==> src/rtl/intersection_phase_sequencer.sv <==
// -----------------------------------------------------------------------------
// intersection_phase_sequencer
//   Timed phase controller for a four-way intersection. Sequences NS/EW through
//   green, yellow, all-red and optional protected-left phases. It latches
//   left-turn requests, honours an operator hold, and forces a safe all-red on
//   emergency preemption.
//
// Ports
//   clk            in   system clock
//   reset          in   synchronous active-high reset
//   ns_left_sensor in   NS left-lane sensor (asynchronous, synchronized here)
//   ew_left_sensor in   EW left-lane sensor (asynchronous, synchronized here)
//   emergency      in   emergency preemption level (asynchronous)
//   hold           in   operator freeze of the phase timer
//   phase          out  3-bit phase code to the light decoder
//   phase_start    out  pulse during the first cycle of each new phase
//   secs_left      out  whole seconds remaining in the current phase
//   ns_left_req    out  latched NS left request
//   ew_left_req    out  latched EW left request
// -----------------------------------------------------------------------------
module intersection_phase_sequencer #(
   parameter int TICKS_PER_SEC = 50000000,
   parameter int GREEN_S       = 10,
   parameter int YELLOW_S      = 3,
   parameter int ALLRED_S      = 2,
   parameter int LEFT_S        = 5
) (
   input  logic       clk,
   input  logic       reset,
   input  logic       ns_left_sensor,
   input  logic       ew_left_sensor,
   input  logic       emergency,
   input  logic       hold,
   output logic [2:0] phase,
   output logic       phase_start,
   output logic [4:0] secs_left,
   output logic       ns_left_req,
   output logic       ew_left_req
);

   localparam int             PW        = (TICKS_PER_SEC > 1) ? $clog2(TICKS_PER_SEC) : 1;
   localparam logic [PW-1:0]  PRESC_MAX = PW'(TICKS_PER_SEC - 1);

   localparam logic [2:0] PH_NS_GRN  = 3'd0;
   localparam logic [2:0] PH_NS_YEL  = 3'd1;
   localparam logic [2:0] PH_NS_RED  = 3'd2;
   localparam logic [2:0] PH_EW_LEFT = 3'd3;
   localparam logic [2:0] PH_EW_GRN  = 3'd4;
   localparam logic [2:0] PH_EW_YEL  = 3'd5;
   localparam logic [2:0] PH_EW_RED  = 3'd6;
   localparam logic [2:0] PH_NS_LEFT = 3'd7;

   logic [2:0]    r_phase;
   logic [4:0]    r_secs;
   logic [PW-1:0] r_presc;
   logic          r_start;
   logic          r_ns_req, r_ew_req;
   logic          r_ns_s1, r_ns_s2, r_ew_s1, r_ew_s2, r_emg_s1, r_emg_s2;

   logic [2:0]    w_phase_nx, w_target;
   logic [4:0]    w_secs_nx;
   logic [PW-1:0] w_presc_nx;
   logic          w_start_nx, w_ns_req_nx, w_ew_req_nx;
   logic          w_tick, w_go, w_run;

   function automatic logic [4:0] f_duration(input logic [2:0] p);
      case (p)
         PH_NS_GRN, PH_EW_GRN:   f_duration = 5'(GREEN_S);
         PH_NS_YEL, PH_EW_YEL:   f_duration = 5'(YELLOW_S);
         PH_NS_RED, PH_EW_RED:   f_duration = 5'(ALLRED_S);
         default:                f_duration = 5'(LEFT_S);
      endcase
   endfunction

   function automatic logic [2:0] f_normal_next(input logic [2:0] p,
                                                input logic       ns_req,
                                                input logic       ew_req);
      case (p)
         PH_NS_GRN:  f_normal_next = PH_NS_YEL;
         PH_NS_YEL:  f_normal_next = PH_NS_RED;
         PH_NS_RED:  f_normal_next = ew_req ? PH_EW_LEFT : PH_EW_GRN;
         PH_EW_LEFT: f_normal_next = PH_EW_GRN;
         PH_EW_GRN:  f_normal_next = PH_EW_YEL;
         PH_EW_YEL:  f_normal_next = PH_EW_RED;
         PH_EW_RED:  f_normal_next = ns_req ? PH_NS_LEFT : PH_NS_GRN;
         default:    f_normal_next = PH_NS_GRN;
      endcase
   endfunction

   // State register
   always_ff @(posedge clk) begin
      if (reset) begin
         r_phase  <= PH_EW_RED;
         r_secs   <= 5'(ALLRED_S);
         r_presc  <= '0;
         r_start  <= 1'b0;
         r_ns_req <= 1'b0;
         r_ew_req <= 1'b0;
         r_ns_s1  <= 1'b0;
         r_ns_s2  <= 1'b0;
         r_ew_s1  <= 1'b0;
         r_ew_s2  <= 1'b0;
         r_emg_s1 <= 1'b0;
         r_emg_s2 <= 1'b0;
      end else begin
         r_phase  <= w_phase_nx;
         r_secs   <= w_secs_nx;
         r_presc  <= w_presc_nx;
         r_start  <= w_start_nx;
         r_ns_req <= w_ns_req_nx;
         r_ew_req <= w_ew_req_nx;
         r_ns_s1  <= ns_left_sensor;
         r_ns_s2  <= r_ns_s1;
         r_ew_s1  <= ew_left_sensor;
         r_ew_s2  <= r_ew_s1;
         r_emg_s1 <= emergency;
         r_emg_s2 <= r_emg_s1;
      end
   end

   // Next-state logic
   always_comb begin
      w_tick      = (r_presc == PRESC_MAX);
      w_go        = 1'b0;
      w_run       = 1'b0;
      w_target    = r_phase;
      w_phase_nx  = r_phase;
      w_secs_nx   = r_secs;
      w_presc_nx  = r_presc;

      if (r_emg_s2) begin
         case (r_phase)
            PH_NS_GRN:  begin w_go = 1'b1; w_target = PH_NS_YEL; end
            PH_EW_GRN:  begin w_go = 1'b1; w_target = PH_EW_YEL; end
            PH_EW_LEFT: begin w_go = 1'b1; w_target = PH_NS_RED; end
            PH_NS_LEFT: begin w_go = 1'b1; w_target = PH_EW_RED; end
            // Parked in all-red: keep the timer at its reload value so release
            // starts a fresh full countdown.
            PH_NS_RED, PH_EW_RED: begin
               w_presc_nx = '0;
               w_secs_nx  = 5'(ALLRED_S);
            end
            default:    w_run = 1'b1;   // yellows finish normally, hold ignored
         endcase
      end else if (!hold) begin
         w_run = 1'b1;
      end

      if (w_run) begin
         if (w_tick) begin
            w_presc_nx = '0;
            if (r_secs > 5'd1) begin
               w_secs_nx = r_secs - 5'd1;
            end else begin
               w_go     = 1'b1;
               w_target = f_normal_next(r_phase, r_ns_req, r_ew_req);
            end
         end else begin
            w_presc_nx = r_presc + 1'b1;
         end
      end

      if (w_go) begin
         w_phase_nx = w_target;
         w_secs_nx  = f_duration(w_target);
         w_presc_nx = '0;
      end
      w_start_nx = w_go;

      // Clearing on entry to the served left phase takes priority over a set.
      if (w_go && (w_target == PH_NS_LEFT))
         w_ns_req_nx = 1'b0;
      else if (r_ns_s2 && (r_phase != PH_NS_LEFT))
         w_ns_req_nx = 1'b1;
      else
         w_ns_req_nx = r_ns_req;

      if (w_go && (w_target == PH_EW_LEFT))
         w_ew_req_nx = 1'b0;
      else if (r_ew_s2 && (r_phase != PH_EW_LEFT))
         w_ew_req_nx = 1'b1;
      else
         w_ew_req_nx = r_ew_req;
   end

   // Outputs
   always_comb begin
      phase       = r_phase;
      phase_start = r_start;
      secs_left   = r_secs;
      ns_left_req = r_ns_req;
      ew_left_req = r_ew_req;
   end

endmodule
==> config.mk <==
export PLATFORM = asap7
export DESIGN_NAME = intersection_phase_sequencer
export DESIGN_NICKNAME = d
export VERILOG_FILES = /design/src/rtl/intersection_phase_sequencer.sv
export SDC_FILE = /design/constraint.sdc
export NUM_CORES = 1
export LEC_CHECK = 0
export BUFFER_PORTS_ARGS = -buffer_cell BUFx2_ASAP7_75t_R
export CAP_MARGIN = 5
export CORE_UTILIZATION = 35
export CORNER = WC
export DETAILED_ROUTE_END_ITERATION = 16
export GPL_ROUTABILITY_DRIVEN = 0
export GPL_TIMING_DRIVEN = 0
export PLACE_DENSITY = 0.59
export SLEW_MARGIN = 20
export SYNTH_ARGS = -nofsm -noshare
export SYNTH_HDL_FRONTEND = slang
export SYNTH_SLANG_ARGS = --single-unit
==> constraint.sdc <==
# times in ps, capacitances in fF
create_clock -name clk -period 430 [get_ports clk]
set_clock_uncertainty 10 [all_clocks]
set_input_delay 21.5 -clock clk [delete_from_list [all_inputs] [get_ports clk]]
set_output_delay 21.5 -clock clk [all_outputs]
set_load 5 [all_outputs]
# After elaboration in Yosys (flattened, before gate mapping)
# Index checks and enable logic that the tools add are counted.
# Widths: inputs -> output; s select.
op_classes:
  add_sub_neg: 2
  magnitude_cmp: 1
  reduce_logical: 18
  eq_ne: 17
  n_mux: 27
op_table:
  columns: ["cell", "n"]
  rows:
  - ["$mux 26", 4]
  - ["$mux 5", 6]
  - ["$add 26x1->26 const B", 1]
  - ["$eq 26x26->1 const B", 1]
  - ["$eq 3x3->1 const B", 8]
  - ["$pmux 3 s7", 1]
  - ["$mux 3", 6]
  - ["$reduce_or 2->1", 7]
  - ["$eq 3x2->1 const B", 4]
  - ["$pmux 3 s4", 1]
  - ["$pmux 4 s3", 1]
  - ["$mux 1", 8]
  - ["$eq 3x1->1 const B", 2]
  - ["$logic_not 3->1", 2]
  - ["$reduce_or 6->1", 1]
  - ["$gt 5x1->1 const B", 1]
  - ["$sub 5x1->5 const B", 1]
  - ["$logic_and 1x1->1", 4]
  - ["$reduce_bool 2->1", 2]
  - ["$reduce_or 4->1", 1]
  - ["$ne 3x2->1 const B", 1]
  - ["$ne 3x3->1 const B", 1]
  - ["$reduce_and 2->1", 1]
totals:
  out_inout_bits: 11
  in_bits: 6
  ff_bits: 43

# Logic depth before layout (Yosys ltp)
# Gate-level depths: netlist of the first run.
depth:
  word_depth: 10
  ltp_mapped: 9
  ltp_nobuf: 6

# Worst setup path after synthesis of the first run
# No wires, ideal clock.
synth_timing:
  path_kind: "reg2reg"
  from: "register r_presc[0]"
  to: "register r_presc[24]"
  stages_incl_launch_ff: 8
  t_arrival_ps: 459.5
  setup_ps: 27.7
  n_path_buf: 1
  setup_slack_ps: -67.2
  required_ps: 392.3
  path_cell_list: "DFFHQNx1 > BUFx6f > OR4x1 > OR5x1 > OR3x1 > OR3x1 > XOR2x2 > AND2x4"
synth_via:
  elab_chain_len: 4
  elab_cells_between_ends: 7
synth_rtl:
  columns: ["item", "line_no", "text"]
  rows:
  - ["start: declaration", "55", "logic [PW-1:0] r_presc;"]
  - ["start signal: assignment", "108", "r_presc <= w_presc_nx;"]
  - ["branches (longest 4 deep; another with $add 26x1->26)", null, null]
# Several ways; the timed one is not identified.
# A chain may end at the register's enable or synchronous reset.

# Worst setup path in the final report of the first run
layout_timing:
  from: "register r_presc[3]"
  to: "register r_presc[16]"
# Same word-level chain as after synthesis.

==> reports/results.ini, run 1 <==
[outcome]
status = finished with violations
failed_checks = negative setup slack

[power]
clkPwrFrac_pct = 41.6
swShare_pct = 23.45
p_int_uw = 149.9
switchingPower_uw = 46.15
power_frac_seq_pct = 48.0
ir_drop_mv = 2.702
power_leakage_nw = 710.6
power_frac_comb_pct = 10.3
power_density_nw_per_um2 = 4059

[routing]
drt_first_pass_iters = 3
ant_nets = 0
drt_wl_total_microns = 802
drcViolationCount = 0
via_per_inst = 6.711
avgRoutedWirePerCell_microns = 1.759
drt_iter0_markers = 37
num_vias = 3060

[sta]
hold_viol_final = 0
finalCritPeriodShare_pct = 113.3
setup_slack_ps = -57.04
min_period_ps = 487.0
clock.fmax_mhz = 2053
setup_viol = 37
slew_headroom_pct = 53.35
tns_ps = -1381
drv_slew = 0
rsz0062_at_grt = true
tightestPinTransition_ps = 149.3

[placed_design]
dpl_worst_slack_ps = -95.66
dp_hpwl_microns = 540.4
portBuffers = 15
dpl.cell_count = 398

[die]
die_h_microns = 12.39
coreArea_sq_um = 105.8
start_util_pct = 35.71
fp.dieW_microns = 12.39
ios = 17
core.rowCount = 38
dieArea_sq_um = 153.5

[clocking]
clockRootBuffer = BUFx2
cts_buffer_depth = 2
cts_made_buffers = 5
clkTransAtPathRegs_ps = 70
cts_tree = done
clock_latency_ps = 88
clkSinkCount = 43
htree_levels = 2

[yosys]
syn_nets = 313
ys_seq_area_share_pct = 33.18
ys_ff_latch = 43
avgSynthCellArea_sq_um = 0.1231
yosysUniqueCellTypes = 34
synth_top_cell_by_area = DFFHQNx1
synthCells = 307
ys_async_sr_fraction_pct = 0
synth_area_sq_um = 37.79
synth-main-ff-cell = DFFHQNx1
yosys_warnings = 1
synth.top_cell.area_share_pct = 33.18
synth.area.top_cells = DFFHQNx1 (33%), AOI21x1 (6.5%), AO21x1 (5.6%), OR3x1 (4.9%), AND2x2 (4.2%)

[critical_path]
r2r_end = r_presc[16]
startpoint_type = register
required_ps = 489
crit_fanout = 4
crit_type = reg -> reg
r2r-start = r_presc[3]
endpoint_kind = register
r2r_cells = 6
arrival_ps = 546
ff2ff_setup_slack_ps = -57

[min_path]
min_path_cells = 4
min_to = phase[0]
hp-class = in -> reg
min_from = reset

[global_route]
grt_pass1_vias = 2754
grtUsagem2_pct = 16.00
grtUsageTotal_pct = 6.333
grt_pass1_wl_microns = 1276
overflow = 0
grt_max_degree = 16
busiest_layer = M2
use_m4_pct = 1.132
m3_usage_pct = 12.45

[finish]
final_common_cell = BUFx2
final_cell_mix = BUFx2 (61), DFFHQNx1 (43), INVx1 (31)
syn_to_final_growth_pct = 28.28
drive_gt1_share_pct = 42.11
diodes = 0
nNetsFinal = 385
final_cells = 456

[job]
drv_cap = 0

## layer usage
layer  vias to the layer above  wire, microns
M2                        1696            351
M1                        1211              -
M6                           0              0
M4                          20             53
M5                           0             14
M3                         133            383
M7                           -              0
## synthesized netlist by cell type, types with 2 or more instances
cell / number
XNOR2x2: 3
OA211x2: 8
BUFx3: 9
NAND3x1: 2
AND3x1: 16
OR2x2: 5
AOI211x1: 3
NOR3x1: 3
OA21x2: 11
AND2x4: 2
AOI21x1: 21
OR3x1: 21
BUFx2: 10
OAI21x1: 7
NAND2x1: 13
AND2x2: 18
AND4x1: 9
OR4x1: 11
AND5x1: 2
BUFx6f: 2
INVx2: 2
DFFHQNx1: 43
INVx1: 32
OR5x1: 7
XOR2x2: 3
AO21x1: 24
NOR2x1: 13
## how the worst max path moves through the flow
stage	start	to	cells past startpoint
2_1_floorplan	r_presc[0]	r_presc[24]	7
3_3_place_gp	r_presc[0]	r_presc[24]	7
3_5_place_dp	r_presc[0]	r_presc[24]	7
4_1_cts	r_presc[0]	r_presc[16]	7
5_1_grt	r_presc[3]	r_presc[16]	6
6_report	r_presc[3]	r_presc[16]	6
## kinds of logic (layout without fill, tap and decap cells)
group / after synthesis / count (layout) / share of synthesized area [%]
AO/OA/AOI/OAI: 77 / 77 / 22.11
XOR/XNOR: 7 / 7 / 3.009
buffers and inverters: 55 / 128 / 8.796
flip-flops: 43 / 43 / 33.18
AND/OR/NAND/NOR: 125 / 125 / 32.91
## through the flow
| step | utilization [%] | hold slack (ps) | area (sq um) | power, mW |
|---|---|---|---|---|
| final | 45.81 | 10.36 | 48.48 | 0.1968 |
| after global routing | 45.81 | 9.676 | 48.48 | 0.2014 |
| after detailed placement | 39.34 | 47.07 | 41.63 | 0.1158 |
| after floorplan | - | 21.13 | 38.32 | 0.1128 |
| after global placement | 39.34 | 47.13 | 41.63 | 0.1158 |
| after CTS | 44.34 | 8.744 | 46.92 | 0.1976 |
## flip-flops by register name, summed over array words and instances, names as in the netlist
name         flops
phase_start      1
phase            3
r_emg_s1         1
r_ew_s2          1
secs_left        5
r_ew_s1          1
ns_left_req      1
ew_left_req      1
r_ns_s1          1
r_ns_s2          1
r_presc         26
r_emg_s2         1
## worst max-delay path, stage by stage, from the launching register on
cell and delay (ps):
DFFHQNx1 102, OR4x1 68, OR5x1 90, BUFx3 42, OR5x1 76, XOR2x2 52
AND2x2 28
## area by class of cell
| cell class | count | area (sq um) |
|---|---|---|
| Timing Repair Buffer | 69 | 5.847 |
| Multi-Input combinational cell | 209 | 23.05 |
| Fill cell | 518 | 57.34 |
| Inverter | 34 | 1.560 |
| Tap cell | 76 | 2.216 |
| Sequential cell | 43 | 12.54 |
| Buffer | 17 | 1.910 |
| Clock buffer | 7 | 1.239 |
| Clock inverter | 1 | 0.1166 |
## power groups by stage
stage	Clock [mW]	Sequential, mW	Combinational (mW)
floorplan	0	0.0984	0.0144
global placement	0	0.0985	0.0173
detailed placement	0	0.0985	0.0173
CTS	0.0828	0.0945	0.0203
global route	0.0855	0.0947	0.0212
finish	0.0820	0.0945	0.0203
## timing repair
| action | CTS | global route |
|---|---|---|
| setup buffers | 28 | 14 |
| resized for setup | 25 | 17 |
| cloned | 1 | 1 |
| setup endpoints to repair | 36 | 37 |
| hold buffers | 11 | 0 |
| endpoints found under the hold margin | 7 | 0 |
| pin swaps | 24 | 29 |
No activity file was read; power rests on OpenSTA's default activity.
==> run 2, diff against run 1 <==
--- a/config.mk
+++ b/config.mk
@@ -7,12 +7,15 @@
 export LEC_CHECK = 0
 export BUFFER_PORTS_ARGS = -buffer_cell BUFx2_ASAP7_75t_R
 export CAP_MARGIN = 5
+export CELL_PAD_IN_SITES_DETAIL_PLACEMENT = 1
+export CELL_PAD_IN_SITES_GLOBAL_PLACEMENT = 1
 export CORE_UTILIZATION = 35
 export CORNER = WC
 export DETAILED_ROUTE_END_ITERATION = 16
 export GPL_ROUTABILITY_DRIVEN = 0
 export GPL_TIMING_DRIVEN = 0
-export PLACE_DENSITY = 0.59
+export MAX_ROUTING_LAYER = M5
+export PLACE_DENSITY = 0.69
 export SLEW_MARGIN = 20
 export SYNTH_ARGS = -nofsm -noshare
 export SYNTH_HDL_FRONTEND = slang
==> reports/results.ini, run 2 (synthesis gave the netlist of run 1 again) <==
[placed_design]
dp_hpwl_microns = 599.9
dpl.cell_count = 398
portBuffers = 15

[finish]
diodes = 0
largest_register_ff_count = 26
seq_area_sq_um = 12.54
largest-register = r_presc
syn_to_final_growth_pct = 25.62
final_common_cell = BUFx2
final_cells = 456
drive_gt1_share_pct = 42.11
fillCellCount = 710
nNetsFinal = 385
final_cell_mix = BUFx2 (63), DFFHQNx1 (43), INVx1 (32)
multi_input_area_sq_um = 22.80

[sta]
tightestPinTransition_ps = 158.6
hold_ws_ps = 17.70
tns_ps = -1511
finalCritPeriodShare_pct = 115.9
rsz0062_at_grt = true
min_period_ps = 498.6
setup_slack_ps = -68.58
hold_viol_final = 0
setup_viol = 37
drv_slew = 0
clock.fmax_mhz = 2006
slew_headroom_pct = 50.42

[routing]
num_vias = 2985
drt-m2-wl_microns = 377
drcViolationCount = 0
via_per_inst = 6.546
drt_first_pass_iters = 3
ant_nets = 0
wl_m3_microns = 441
drt_wl_total_microns = 868
avgRoutedWirePerCell_microns = 1.904
drt_iter0_markers = 41
m4_length_microns = 35

[clocking]
clock_latency_ps = 84
clkSinkCount = 43
cts_tree = done
cts_made_buffers = 5
htree_levels = 2
clockRootBuffer = BUFx2
cts_buffer_depth = 2
clkTransAtPathRegs_ps = 68

[power]
power_frac_comb_pct = 12.4
power_density_nw_per_um2 = 3532
p_int_uw = 123.9
clkPwrFrac_pct = 31.2
power_leakage_nw = 675.9
power_frac_seq_pct = 56.4
swShare_pct = 25.70
ir_drop_mv = 1.346
switchingPower_uw = 43.10

[critical_path]
crit_type = reg -> reg
arrival_ps = 550
crit_fanout = 5
startpoint_type = register
r2r_cells = 6
endpoint_kind = register
required_ps = 481

[outcome]
failed_checks = negative setup slack
status = finished with violations

[global_route]
grt_pass1_vias = 2936
grt_pass1_wl_microns = 1400
grtUsageTotal_pct = 9.200
grt_max_degree = 14
overflow = 0

[die]
die_h_microns = 12.39
core.rowCount = 38
dieArea_sq_um = 153.5
coreArea_sq_um = 105.8
ios = 17
fp.dieW_microns = 12.39
start_util_pct = 35.71

[min_path]
min_path_cells = 4
hp-class = in -> reg

[job]
drv_cap = 0

[run 2: changes by cell type in the layout (fill, tap and decap cells not counted), moves of 2 or more]
cell	delta
BUFx24	-2
AND2x4	-3
BUFx4f	+3
BUFx3	-3
AND2x2	+3
BUFx2	+2
[run 2: power by group through the flow]
stage | combinational, mW | sequential [mW] | clock, mW
after floorplan | 0.0144 | 0.0984 | 0
after global placement | 0.0174 | 0.0985 | 0
after detailed placement | 0.0176 | 0.0985 | 0
after CTS | 0.0204 | 0.0945 | 0.0532
after global routing | 0.0218 | 0.0948 | 0.0559
final | 0.0208 | 0.0946 | 0.0523
[run 2: area by class of cell]
type / instances / share of cell area, %
plain buffers: 17 / 3.839
clock buffers: 7 / 1.443
clock inverters: 1 / 0.1536
inverters: 34 / 3.256
multi-input cells: 209 / 48.03
flip-flops and latches: 43 / 26.41
well taps: 76 / 4.668
repair buffers: 69 / 12.19
[run 2: repair_timing]
item | 4_1_cts | 5_1_grt
pin swaps | 17 | 21
cloned | 1 | 0
setup buffers | 28 | 14
resized for setup | 22 | 11
setup endpoints to repair | 36 | 37
hold buffers | 11 | 0
hold endpoints to repair | 6 | 0
[run 2: layer usage]
layer,track usage (%),part of all wire (%),up-vias
M6,-,0,0
M7,-,0,-
M3,15.12,51,89
M1,-,-,1211
M2,16.67,43,1673
M5,1.143,1.5,0
M4,1.079,4.0,12
[run 2: critical path: stages, from the launching register on]
cell and delay (ps):
DFFHQNx1 111, OR4x1 68, OR5x1 101, BUFx3 44
OR5x1 66, XNOR2x2 47, AND2x2 27
[run 2: final timing paths]
kind,endpoint,slack (ps),startpoint
setup / recovery,r_presc[25],-69,r_presc[1]
hold / removal,phase[0],18,reset
setup reg to reg,r_presc[25],-69,r_presc[1]
hold reg to reg,r_ns_s2,61,r_ns_s1
[run 2: through the flow]
step	cell area, sq um	utilization, %	power [mW]	worst slack [ps]
after floorplan	38.32	-	0.1128	-66.95
after global placement	41.63	39.34	0.1159	-90.97
after detailed placement	41.63	39.34	0.1161	-88.73
after CTS	46.19	43.65	0.1681	-73.54
after global routing	47.47	44.86	0.1725	-74.47
final	47.47	44.86	0.1677	-68.58
==> run 3, diff against run 2 <==
--- a/config.mk
+++ b/config.mk
@@ -20,3 +20,4 @@
 export SYNTH_ARGS = -nofsm -noshare
 export SYNTH_HDL_FRONTEND = slang
 export SYNTH_SLANG_ARGS = --single-unit
+export TNS_END_PERCENT = 30
==> reports/results.ini, run 3 (synthesis gave the netlist of run 1 again) <==
[outcome]
status = finished with violations
failed_checks = negative setup slack

[power]
power_frac_comb_pct = 12.1
power_frac_seq_pct = 57.2
power_leakage_nw = 649.7
switchingPower_uw = 42.08
clkPwrFrac_pct = 30.7
swShare_pct = 25.49
power_density_nw_per_um2 = 3557
ir_drop_mv = 1.532
p_int_uw = 122.4

[sta]
min_period_ps = 509.9
drv_slew = 0
clock.fmax_mhz = 1961
tns_ps = -1412
finalCritPeriodShare_pct = 118.6
hold_viol_final = 0
slew_headroom_pct = 54.07
setup_slack_ps = -79.87
tightestPinTransition_ps = 147.0
setup_viol = 36
rsz0062_at_grt = true
hold_ws_ps = 10.81

[die]
die_h_microns = 12.39
dieArea_sq_um = 153.5
coreArea_sq_um = 105.8
ios = 17
core.rowCount = 38
start_util_pct = 35.71
fp.dieW_microns = 12.39

[global_route]
grtUsageTotal_pct = 9.205
grt_pass1_wl_microns = 1384
overflow = 0
grt_max_degree = 13
grt_pass1_vias = 2822

[finish]
largest_register_ff_count = 26
fin_area_sq_um = 46.41
final_common_cell = BUFx2
diodes = 0
drive_gt1_share_pct = 39.67
largest-register = r_presc
final_cells = 444
final_cell_mix = BUFx2 (54), DFFHQNx1 (43), INVx1 (31)
nNetsFinal = 374
fillCellCount = 716
syn_to_final_growth_pct = 22.80

[routing]
num_vias = 2923
drt-m2-wl_microns = 366
drt_first_pass_iters = 2
avgRoutedWirePerCell_microns = 1.926
wl_m3_microns = 424
drt_iter0_markers = 63
via_per_inst = 6.583
drcViolationCount = 0
ant_nets = 0
drt_wl_total_microns = 855
m4_length_microns = 44

[critical_path]
crit_fanout = 5
required_ps = 482
startpoint_type = register
endpoint_kind = register
arrival_ps = 561
crit_type = reg -> reg

[placed_design]
dp_hpwl_microns = 596.8
dpl.cell_count = 398
dpl_worst_slack_ps = -95.98
dpl-instance-area_sq_um = 41.26
portBuffers = 15

[job]
drv_cap = 0

[clocking]
clock_latency_ps = 85
htree_levels = 2
clkSinkCount = 43
cts_tree = done
cts_made_buffers = 5
clockRootBuffer = BUFx2
clkTransAtPathRegs_ps = 66
cts_buffer_depth = 2

[min_path]
hp-class = in -> reg

## run 3: what timing repair did
item                                    in CTS  in global routing
gates cloned                                 2                  0
endpoints found under the setup margin      36                 37
setup buffers                               22                  8
resized for setup                           26                 14
hold buffers                                11                  0
pin swaps                                   16                 16
hold endpoints to repair                     6                  0
## run 3: area by class of cell
class | count | area (sq um) | area share, %
repair buffers | 58 | 4.666 | 10.05
plain buffers | 17 | 1.997 | 4.304
inverters | 34 | 1.604 | 3.456
multi-input cells | 209 | 22.70 | 48.92
well taps | 76 | 2.216 | 4.775
flip-flops and latches | 43 | 12.54 | 27.02
clock buffers | 7 | 0.6853 | 1.477
## run 3: worst paths after layout
check | from | to | slack [ps] | cells past startpoint
max reg2reg | r_presc[2] | r_presc[23] | -80 | 7
min | reset | secs_left[0] | 11 | 4
max | r_presc[2] | r_presc[23] | -80 | 7
min reg2reg | r_ns_s1 | r_ns_s2 | 49 | 1
## run 3: power by group through the flow
stage	registers, mW	clock network, mW	logic (mW)
2_1_floorplan	0.0984	0	0.0138
3_3_place_gp	0.0985	0	0.0169
3_5_place_dp	0.0985	0	0.0170
4_1_cts	0.0944	0.0516	0.0202
5_1_grt	0.0946	0.0547	0.0210
6_report	0.0945	0.0506	0.0200
## run 3: critical path: stages, from the launching register on
cell      delay (ps)
DFFHQNx1         109
OR4x1             78
OR5x1             96
BUFx3             42
BUFx6f            30
OR3x1             45
XOR2x2            51
AND2x2            28
## run 3: through the flow
step           power [mW]  utilization, %
6_report           0.1651           43.86
5_1_grt            0.1703           43.86
4_1_cts            0.1662           43.07
3_5_place_dp       0.1155           38.99
3_3_place_gp       0.1153           38.99
2_1_floorplan      0.1122               -
## run 3: metal layers
layer | track usage (%) | share of wire [%] | up-vias
M5 | 1.742 | 2.2 | 0
M1 | - | - | 1187
M7 | - | 0 | -
M4 | 1.605 | 5.1 | 12
M3 | 14.47 | 50 | 93
M2 | 16.47 | 43 | 1631
M6 | - | 0 | 0
